--- config.mk ---
export PLATFORM = ihp-sg13g2
export DESIGN_NAME = majority_sampler
export DESIGN_NICKNAME = d
export VERILOG_FILES = /design/src/rtl/majority_sampler.sv
export SDC_FILE = /design/constraint.sdc
export NUM_CORES = 1
export LEC_CHECK = 0
export BUFFER_PORTS_ARGS = -buffer_cell sg13g2_buf_2
export CAP_MARGIN = 20
export CORE_AREA = 20 20 83 86
export DETAILED_ROUTE_END_ITERATION = 10
export DIE_AREA = 0 0 103 106
export PLACE_DENSITY = 0.64
export SLEW_MARGIN = 5
export SYNTH_ARGS = -nofsm -noshare
export SYNTH_HDL_FRONTEND = slang
export SYNTH_SLANG_ARGS = --single-unit
export TNS_END_PERCENT = 1
--- constraint.sdc ---
create_clock -name clk -period 0.9 [get_ports clk]
set_clock_uncertainty 0.05 [all_clocks]
set_input_delay 0.18 -clock clk [delete_from_list [all_inputs] [get_ports clk]]
set_output_delay 0.18 -clock clk [all_outputs]
set_load 0.01 [all_outputs]
--- src/rtl/majority_sampler.sv ---
// majority_sampler: five-point bit-period oversampler feeding the majority voter; define MAJ_SAMPLER_SYNC_EN for a 2-flop din synchronizer
module majority_sampler #(
  parameter int CLKS_PER_BIT = 16,
  parameter int SPACING = 2
) (
  input  logic       clk,
  input  logic       rst,
  input  logic       en,
  input  logic       align,
  input  logic       din,
  output logic [4:0] samples,
  output logic       samples_valid,
  input  logic       samples_ready,
  output logic       overrun
);
  localparam int cw = $clog2(CLKS_PER_BIT);
  localparam int mid = CLKS_PER_BIT / 2;
  localparam logic [cw-1:0] last = cw'(CLKS_PER_BIT - 1);
  logic [cw-1:0] cnt;
  logic [4:0] sh;
  logic line;
  logic run;
  logic done;
`ifdef MAJ_SAMPLER_SYNC_EN
  logic [1:0] sync;
  always_ff @(posedge clk)
    sync <= rst ? 2'b00 : {sync[0], din};
  assign line = sync[1];
`else
  assign line = din;
`endif
  assign run = en && !align;
  assign done = run && cnt == last;
  always_ff @(posedge clk) begin
    if (rst || !run) begin
      cnt <= '0;
      sh <= '0;
    end else begin
      cnt <= (cnt == last) ? '0 : cnt + 1'b1;
      for (int k = 0; k < 5; k++)
        if (cnt == cw'(mid + (k - 2) * SPACING)) sh[k] <= line;
    end
  end
  always_ff @(posedge clk) begin
    if (rst) begin
      samples <= '0;
      samples_valid <= 1'b0;
      overrun <= 1'b0;
    end else begin
      if (done) samples <= sh;
      samples_valid <= done || (samples_valid && !samples_ready);
      if (done && samples_valid && !samples_ready) overrun <= 1'b1;
    end
  end
endmodule

==> results.py, run 1 <==
metrics = {
    "cells_and_area": {
        "fin_nets": 138,
        "drive_gt1_frac": 0.254,
        "num-fill-cells": 233,
        "layout_common_cells": "24 x buf_2, 16 x tiehi, 14 x buf_1",
        "final_common_cell": "buf_2",
        "syn_to_final_growth_pct": 29.4,
        "diodes": 0,
        "fin_util": 0.495,
    },
    "global_routing": {
        "grt_pass1_wl_um": 3860,
        "grt_pass1_vias": 678,
        "grt_usage": 0.0341,
        "antenna_found_initial": 0,
        "overflow": 0,
        "grt_max_degree": 9,
    },
    "sta": {
        "worst_slew_pin_slew_ps": 189,
        "relSlewSlack": 0.925,
        "rsz0062_at_grt": "true",
        "post-route-period-util": 0.990,
        "drv_fanout": 0,
        "final.min_clock_period_ps": 891,
        "fmax_mhz": 1120,
        "setup_violations": 0,
        "drv_slew": 0,
        "hold_viol": 0,
    },
    "placed_design": {
        "io_buffers": 12,
        "dp_hpwl_um": 1800,
        "place_congestion": 0.458,
    },
    "yosys": {
        "yosysWarnings": 1,
        "synth.cell_area_mm2": 0.00144,
        "seq_area_frac_synth": 0.543,
        "synth_seq_cells": 16,
        "postSynthAreaPerCell_um2": 18.3,
        "synth_cell_types": 23,
        "netlist_instances": 79,
    },
    "route": {
        "wl_metal2_um": 1410,
        "highest-signal-layer": "Metal4",
        "drtIter0Drc": 37,
        "postRouteAntennaNets": 0,
        "drc": 0,
        "dr.pass1.iters": 4,
        "vias_per_cell": 4.91,
        "dr_wl_metal3_um": 908,
        "vias": 638,
        "drt-total-wl_um": 2350,
        "wl_metal4_um": 32,
        "wire_per_inst_um": 18.1,
    },
    "flow_run": {
        "max_cap_viol_count": 0,
    },
    "clock_network": {
        "ctsHoldBuffers": 0,
        "clkTransAtPathRegs_ps": 50,
        "clk_latency_ps": 180,
        "htree_num_levels": 2,
        "cts_buffers": 5,
        "clock_sinks": 16,
        "root_buffer": "buf_2",
        "cts_tree": "done",
        "cts_buffer_depth": 2,
    },
    "critical_path": {
        "worstPathCellList": "nand3_1 > buf_1 > buf_2 > xnor2_1 > nor2b_2",
        "path_max_fanout": 4,
        "crit_path_top_delay_cell": "dfrbpq_2",
        "r2r_start": "cnt[2]",
        "cp_data_required_time_ps": 910,
        "cp-start-kind": "flop",
        "path_delay_family": "simple AND/OR/NAND/NOR gates",
        "worstSetupPathType": "flop to flop",
        "startpoint": "cnt[2]",
        "end_kind": "flop",
        "crit_arrival_ps": 900,
        "cpPeakStageDelay_ps": 200,
        "path_buf_inv": 2,
    },
    "floorplanning": {
        "core_area_mm2": 0.00377,
        "die-area_mm2": 0.0109,
        "ios": 13,
        "fp.dieH_um": 106,
        "die_x_um": 103,
        "row_count": 16,
        "well_tap_count": 0,
        "initial_core_util": 0.383,
    },
    "worst_hold_path": {
        "min-delay-path-class": "input port to flop",
        "hold_start": "rst",
    },
    "pwr": {
        "leakagePower_nw": 125,
        "power_density_mw_per_mm2": 676,
        "peakVddDrop_mv": 7.80,
        "p_total_mw": 1.26,
    },
    "outcome": {
        "run_status": "complete, no violations",
    },
}
## power breakdown
part,total (mW),internal (mW),switching (mW)
combinational,0.0442,0.0185,0.0256
sequential,0.962,0.961,0.000732
clock,0.258,0.110,0.148
total,1.26,1.09,0.174
## cells in the mapped netlist
library cell	count	area share
dfrbpq_1	16	0.54
inv_1	8	0.030
nor3_1	6	0.038
o21ai_1	6	0.038
a21oi_1	5	0.031
mux2_1	5	0.063
nand2b_1	5	0.031
or3_1	5	0.044
nor2_1	4	0.020
nor2b_1	3	0.019
xnor2_1	3	0.030
nor4_1	2	0.015
a21o_1	1	0.0088
and2_1	1	0.0063
buf_1	1	0.0050
buf_4	1	0.010
buf_8	1	0.016
nand2_1	1	0.0050
nand3_1	1	0.0063
nand3b_1	1	0.0088
nor3_2	1	0.011
nor4_2	1	0.015
tiehi	1	0.0050
## cells by family after synthesis
kind of cell              after synthesis  synth area share
muxes                                   5            0.0628
other                                   1           0.00503
xor gates and xnor gates                3            0.0302
AOI/OAI and AO/OA                      12            0.0779
and+or+nand+nor                        31             0.220
buffers and inverters                  11            0.0616
DFF                                    16             0.543
## state kept, by name, summed over array words and instances, names as in the netlist
name	cells
overrun	1
sh	5
samples	5
samples_valid	1
cnt	4
## path summary, 6_finish.rpt
| kind | endpoint | slack, ps | cells after the start |
|---|---|---|---|
| setup / recovery | cnt[3] | 9 | 5 |
| setup reg to reg | cnt[3] | 9 | 5 |
| hold reg to reg | samples[0] | 250 | 2 |
| hold / removal | samples[1] | 190 | 3 |
## worst register-to-register path, stage delays in order, from the launching register on
cell,delay [ps]
dfrbpq_2,200
nand3_1,130
buf_1,100
buf_2,80
xnor2_1,80
nor2b_2,120
## what timing repair did
action,in CTS,in global routing
pin swaps,6,7
setup buffers,4,4
setup endpoints to repair,5,11
hold endpoints to repair,0,0
gates resized for setup,4,4
cloned,0,0
## cell type report
cell class	count	area [um^2]	area share
flip-flops and latches	16	789	0.422
multi-input cells	51	577	0.309
repair buffers	34	298	0.159
inverters	8	43.5	0.0233
clock buffers	5	45.4	0.0243
tie cells	16	116	0.0621
## per-stage QoR
step	hold slack [ps]	instances	worst slack, ps	cell area [um^2]	setup TNS, ps
final	191	130	9.41	1870	0
after detailed placement	243	117	-51.3	1740	-175
after global placement	241	117	-29.7	1740	-72.6
after CTS	184	126	-2.17	1830	-2.17
after global routing	181	130	-58.7	1870	-322
after floorplan	231	94	51.6	1550	0
## per-layer routing
layer   GRT usage  vias up
Metal2     0.0920      266
Metal5          0        -
Metal4          0        0
Metal3     0.0507        6
Metal1          -      366
Note: power is estimated with default switching activity, not from simulation.
==> run 2, diff against run 1 <==
Settings changed: ABC_AREA set to 1, PLACE_DENSITY 0.64 to 0.62.
Clock period 0.9 ns to 1 ns, I/O delays scaled along.
==> run 2 against run 1 <==
Compared with the run above: via count decreased by 3.6%; final area fell by 9.0%; first-iteration DRC count up 57%; sequential power is 10% lower; core utilization is 4.5 points lower; sequential cell count stayed put; clock power shrank 5%; fmax decreased by 0.18%; non-clock buffer count fell by 19; cell count increased by 0.77%; highest routed layer unchanged.
==> results.py, run 2 <==
metrics = {
    "floorplanning": {
        "well_tap_count": 0,
        "die-area_mm2": 0.0109,
        "die_x_um": 103,
        "core_area_mm2": 0.00377,
        "initial_core_util": 0.387,
        "row_count": 16,
        "ios": 13,
        "fp.dieH_um": 106,
    },
    "worst_hold_path": {
        "min-delay-path-class": "input port to flop",
    },
    "clock_network": {
        "cts_buffer_depth": 2,
        "postCtsSetupBuffers": 0,
        "cts_buffers": 5,
        "clk_latency_ps": 190,
        "root_buffer": "buf_2",
        "ctsHoldBuffers": 0,
        "cts_resized": 0,
        "cts_tree": "done",
        "clock_sinks": 16,
        "htree_num_levels": 2,
        "clkTransAtPathRegs_ps": 50,
    },
    "pwr": {
        "peakVddDrop_mv": 6.75,
        "power_density_mw_per_mm2": 672,
        "leakagePower_nw": 131,
    },
    "global_routing": {
        "grt_pass1_vias": 646,
        "antenna_found_initial": 0,
        "grt_pass1_wl_um": 3780,
        "overflow": 0,
        "grt_usage": 0.0332,
        "grt_max_degree": 9,
    },
    "placed_design": {
        "io_buffers": 12,
        "dp_hpwl_um": 1620,
        "placed_cell_area_mm2": 0.00165,
        "place_congestion": 0.459,
        "dp.cells": 126,
    },
    "flow_run": {
        "max_cap_viol_count": 0,
    },
    "route": {
        "wire_per_inst_um": 16.4,
        "drt-total-wl_um": 2150,
        "vias_per_cell": 4.69,
        "drc": 0,
        "vias": 615,
        "dr.pass1.iters": 4,
        "postRouteAntennaNets": 0,
        "drtIter0Drc": 58,
    },
    "sta": {
        "rsz0062_at_grt": "false",
        "fmax_mhz": 1120,
        "hold_viol": 0,
        "post-route-period-util": 0.892,
        "setup_violations": 0,
        "final.min_clock_period_ps": 892,
        "tns_ps": 0,
        "drv_fanout": 0,
        "worst_slew_pin_slew_ps": 218,
        "drv_slew": 0,
        "relSlewSlack": 0.913,
    },
    "yosys": {
        "synth_cell_types": 16,
        "yosys.area.top_type_share": 0.537,
        "synth-main-ff-cell": "dfrbpq_1",
        "postSynthAreaPerCell_um2": 14.9,
        "yosysWarnings": 1,
        "ys_top_cells_by_count": "19 x nor2_1, 16 x dfrbpq_1, 15 x nand2_1",
        "yosysMostFrequentCell": "nor2_1",
        "synth_area_leaders": "dfrbpq_1 54%, nor2_1 9.4%, nand2_1 7.5%",
        "seq_area_frac_synth": 0.537,
        "synth_seq_cells": 16,
        "netlist_instances": 98,
        "yosysTopAreaCell": "dfrbpq_1",
        "synth.cell_area_mm2": 0.00146,
    },
    "cells_and_area": {
        "layout_common_cells": "19 x nor2_1, 18 x buf_2, 16 x dfrbpq_1, 16 x tiehi, 15 x nand2_1",
        "final_cells": 131,
        "final_common_cell": "nor2_1",
        "drive_gt1_frac": 0.176,
        "fin_nets": 139,
        "diodes": 0,
        "fin_util": 0.450,
        "stdcell_area_mm2": 0.00170,
        "syn_to_final_growth_pct": 16.4,
        "reg_top3": "samples x5, sh x5, cnt x4",
    },
    "critical_path": {
        "worstSetupPathType": "flop to flop",
        "worstPathCellList": "nand2_2 > nor2_2 > buf_1 > nand3_1 > nand2_1 > nor2_1",
        "path_delay_family": "simple AND/OR/NAND/NOR gates",
        "path_max_fanout": 7,
        "cp-start-kind": "flop",
        "path_buf_inv": 1,
        "cpPeakStageDelay_ps": 260,
        "end_kind": "flop",
        "cp_data_required_time_ps": 1030,
        "crit_path_top_delay_cell": "dfrbpq_1",
        "crit_arrival_ps": 920,
    },
    "outcome": {
        "run_status": "complete, no violations",
    },
}
-- run 2: layout make-up --
cell class                      instances  area, um^2
Clock buffer                            5        45.4
Tie cell                               16         116
Multi-Input combinational cell         65         546
Fill cell                             247        2070
Timing Repair Buffer                   15         132
Inverter                               14        76.2
Sequential cell                        16         784
-- run 2: metal layers --
| metal | part of all wire | routed length [um] | track usage |
|---|---|---|---|
| Metal5 | 0 | 0 | 0 |
| Metal4 | 0.0088 | 19 | 0 |
| Metal3 | 0.43 | 924 | 0.0494 |
| Metal2 | 0.56 | 1200 | 0.0897 |
-- run 2: report_power, final --
group	internal, mW	switching [mW]	total (mW)
clock network	0.0989	0.145	0.244
registers	0.863	0.00126	0.865
logic	0.0103	0.0240	0.0343
total	0.973	0.170	1.14
-- run 2: through the flow --
step | total power [mW] | setup slack, ps | hold slack (ps)
after global placement | 0.911 | 112 | 228
final | 1.14 | 108 | 101
after detailed placement | 0.911 | 123 | 231
after floorplan | 0.902 | 235 | 203
after global routing | 1.19 | 6.64 | 93.2
after CTS | 1.15 | 103 | 97.1
-- run 2: final timing paths --
check / startpoint / to / slack [ps] / cells past startpoint
worst max-delay path: cnt[3] / samples[3] / 110 / 6
worst min-delay path: rst / overrun / 100 / 2
worst max register to register: cnt[3] / samples[3] / 110 / 6
worst min register to register: samples[1] / samples[1] / 240 / 2
-- run 2: cell families after synthesis --
logic type             synth area share
AO/OA/AOI/OAI                    0.0497
other                           0.00497
AND/OR/NAND/NOR                   0.324
flip-flops                        0.537
buffers and inverters            0.0845
==> run 3, diff against run 2 <==
Settings changed: CELL_PAD_IN_SITES_DETAIL_PLACEMENT set to 2, CELL_PAD_IN_SITES_GLOBAL_PLACEMENT set to 2, CORE_AREA 20 20 83 86 to unset, CORE_MARGIN set to 20, CORE_UTILIZATION set to 37, CTS_BUF_LIST set to sg13g2_buf_4 sg13g2_buf_8, DIE_AREA 0 0 103 106 to unset, PLACE_DENSITY 0.62 to 0.87.
Clock period 1 ns to 0.95 ns, I/O delays scaled along.
==> run 3 against run 2 <==
Compared with the run above: sequential power rose by 5.9%; critical path depth fell by 1; first-iteration DRC count fell by 67%; global-route usage rose by 1.1 points; cell count rose by 1.5%; sequential cell count did not move; die area fell by 3.2%; worst hold slack got worse by 4.1 ps; power rose by 14%; count of clock-buffer cells in the layout did not move; critical path type unchanged.
==> results.py, run 3 (synthesis gave the netlist of run 2 again) <==
metrics = {
    "route": {
        "drtIter0Drc": 19,
        "vias": 690,
        "dr.pass1.iters": 2,
        "postRouteAntennaNets": 0,
        "drc": 0,
        "drt-total-wl_um": 3060,
        "wire_per_inst_um": 23.0,
        "vias_per_cell": 5.19,
    },
    "cells_and_area": {
        "diodes": 0,
        "syn_to_final_growth_pct": 21.2,
        "reg_top3": "samples x5, sh x5, cnt x4",
        "final_common_cell": "nor2_1",
        "layout_common_cells": "18 x nor2_1, 16 x tiehi, 15 x nand2_1",
        "drive_gt1_frac": 0.226,
        "final_cells": 133,
        "fin_nets": 141,
    },
    "clock_network": {
        "cts_tree": "done",
        "htree_num_levels": 2,
        "cts_buffers": 5,
        "root_buffer": "buf_4",
        "postCtsSetupBuffers": 0,
        "clkTransAtPathRegs_ps": 40,
        "clock_sinks": 16,
        "clk_latency_ps": 190,
        "cts_buffer_depth": 2,
        "cts_resized": 0,
        "ctsHoldBuffers": 0,
    },
    "sta": {
        "worst_slew_pin_slew_ps": 160,
        "final.min_clock_period_ps": 876,
        "post-route-period-util": 0.922,
        "drv_slew": 0,
        "tns_ps": 0,
        "fmax_mhz": 1140,
        "drv_fanout": 0,
        "rsz0062_at_grt": "false",
        "setup_violations": 0,
        "hold_viol": 0,
        "relSlewSlack": 0.936,
    },
    "global_routing": {
        "grt_usage": 0.0439,
        "grt_max_degree": 9,
        "overflow": 0,
        "grt_pass1_vias": 750,
        "antenna_found_initial": 0,
        "grt_pass1_wl_um": 4860,
    },
    "floorplanning": {
        "row_count": 15,
        "die_x_um": 103,
        "ios": 13,
        "fp.dieH_um": 103,
        "initial_core_util": 0.413,
        "well_tap_count": 0,
        "die-area_mm2": 0.0106,
        "core_area_mm2": 0.00354,
    },
    "worst_hold_path": {
        "min-delay-path-class": "input port to flop",
    },
    "critical_path": {
        "path_max_fanout": 8,
        "regToRegSetupSlack_ps": 70,
        "worstPathCellList": "nand2_2 > nor2_2 > buf_2 > nand3_1 > a21oi_1",
        "cp_data_required_time_ps": 960,
        "crit_path_top_delay_cell": "dfrbpq_2",
        "worstSetupPathType": "flop to flop",
        "crit_arrival_ps": 880,
        "cp-start-kind": "flop",
        "cpPeakStageDelay_ps": 230,
        "end_kind": "flop",
    },
    "placed_design": {
        "io_buffers": 12,
        "place_congestion": 0.459,
        "dp.cells": 128,
        "dp_hpwl_um": 2380,
    },
    "pwr": {
        "leakagePower_nw": 112,
        "peakVddDrop_mv": 5.25,
        "power_density_mw_per_mm2": 738,
    },
    "outcome": {
        "run_status": "complete, no violations",
    },
    "flow_run": {
        "max_cap_viol_count": 0,
    },
}
==> run 3: cell count changes in the layout (fill, tap and decap cells not counted) <==
cell | before | now
buf_4 | 0 | 5
buf_2 | 18 | 14
dfrbpq_1 | 16 | 12
dfrbpq_2 | 0 | 4
buf_8 | 0 | 1
nor2_1 | 19 | 18
nor2_2 | 2 | 3
==> run 3: where the power goes <==
group | switching (mW) | internal (mW)
Sequential | 0.00167 | 0.914
Combinational | 0.0297 | 0.0147
Clock | 0.154 | 0.192
Total | 0.185 | 1.12
==> run 3: area by class of cell <==
| class | instances | area [um^2] |
|---|---|---|
| fill | 245 | 1770 |
| sequential | 16 | 791 |
| multi-input combinational | 65 | 550 |
| timing repair buffer | 17 | 165 |
| tie | 16 | 116 |
| inverter | 14 | 76.2 |
| clock buffer | 5 | 72.6 |
==> run 3: metal layers <==
layer	wire, um	track usage	part of all wire	vias up
Metal3	1080	0.0589	0.35	4
Metal2	1970	0.125	0.64	313
Metal4	7	0	0.0023	0
Metal5	0	0	0	-
Metal1	-	-	-	373
==> run 3: path summary, 6_finish.rpt <==
| check | from | end | cells past startpoint |
|---|---|---|---|
| setup reg to reg | cnt[2] | overrun | 5 |
| hold / removal | rst | samples_valid | 2 |
| hold reg to reg | samples[0] | samples[0] | 2 |
| setup / recovery | cnt[2] | overrun | 5 |
==> run 3: critical path, delay by kind of cell, from the launching register on <==
family	cells	cell delay (ps)
buffers and inverters	1	120
AOI/OAI and AO/OA	1	90
DFF	1	230
and+or+nand+nor	3	250
==> run 3: stage by stage <==
| step | utilization | total power [mW] | worst slack [ps] | cell area, um^2 | hold slack, ps |
|---|---|---|---|---|---|
| after global placement | 0.477 | 0.964 | 91.4 | 1690 | 226 |
| after global routing | 0.501 | 1.35 | 20.6 | 1770 | 92.9 |
| final | 0.501 | 1.31 | 74.1 | 1770 | 96.9 |
| after detailed placement | 0.477 | 0.966 | 43.8 | 1690 | 234 |
| after floorplan | - | 0.949 | 185 | 1570 | 193 |
| after CTS | 0.497 | 1.31 | 21.1 | 1760 | 95.0 |
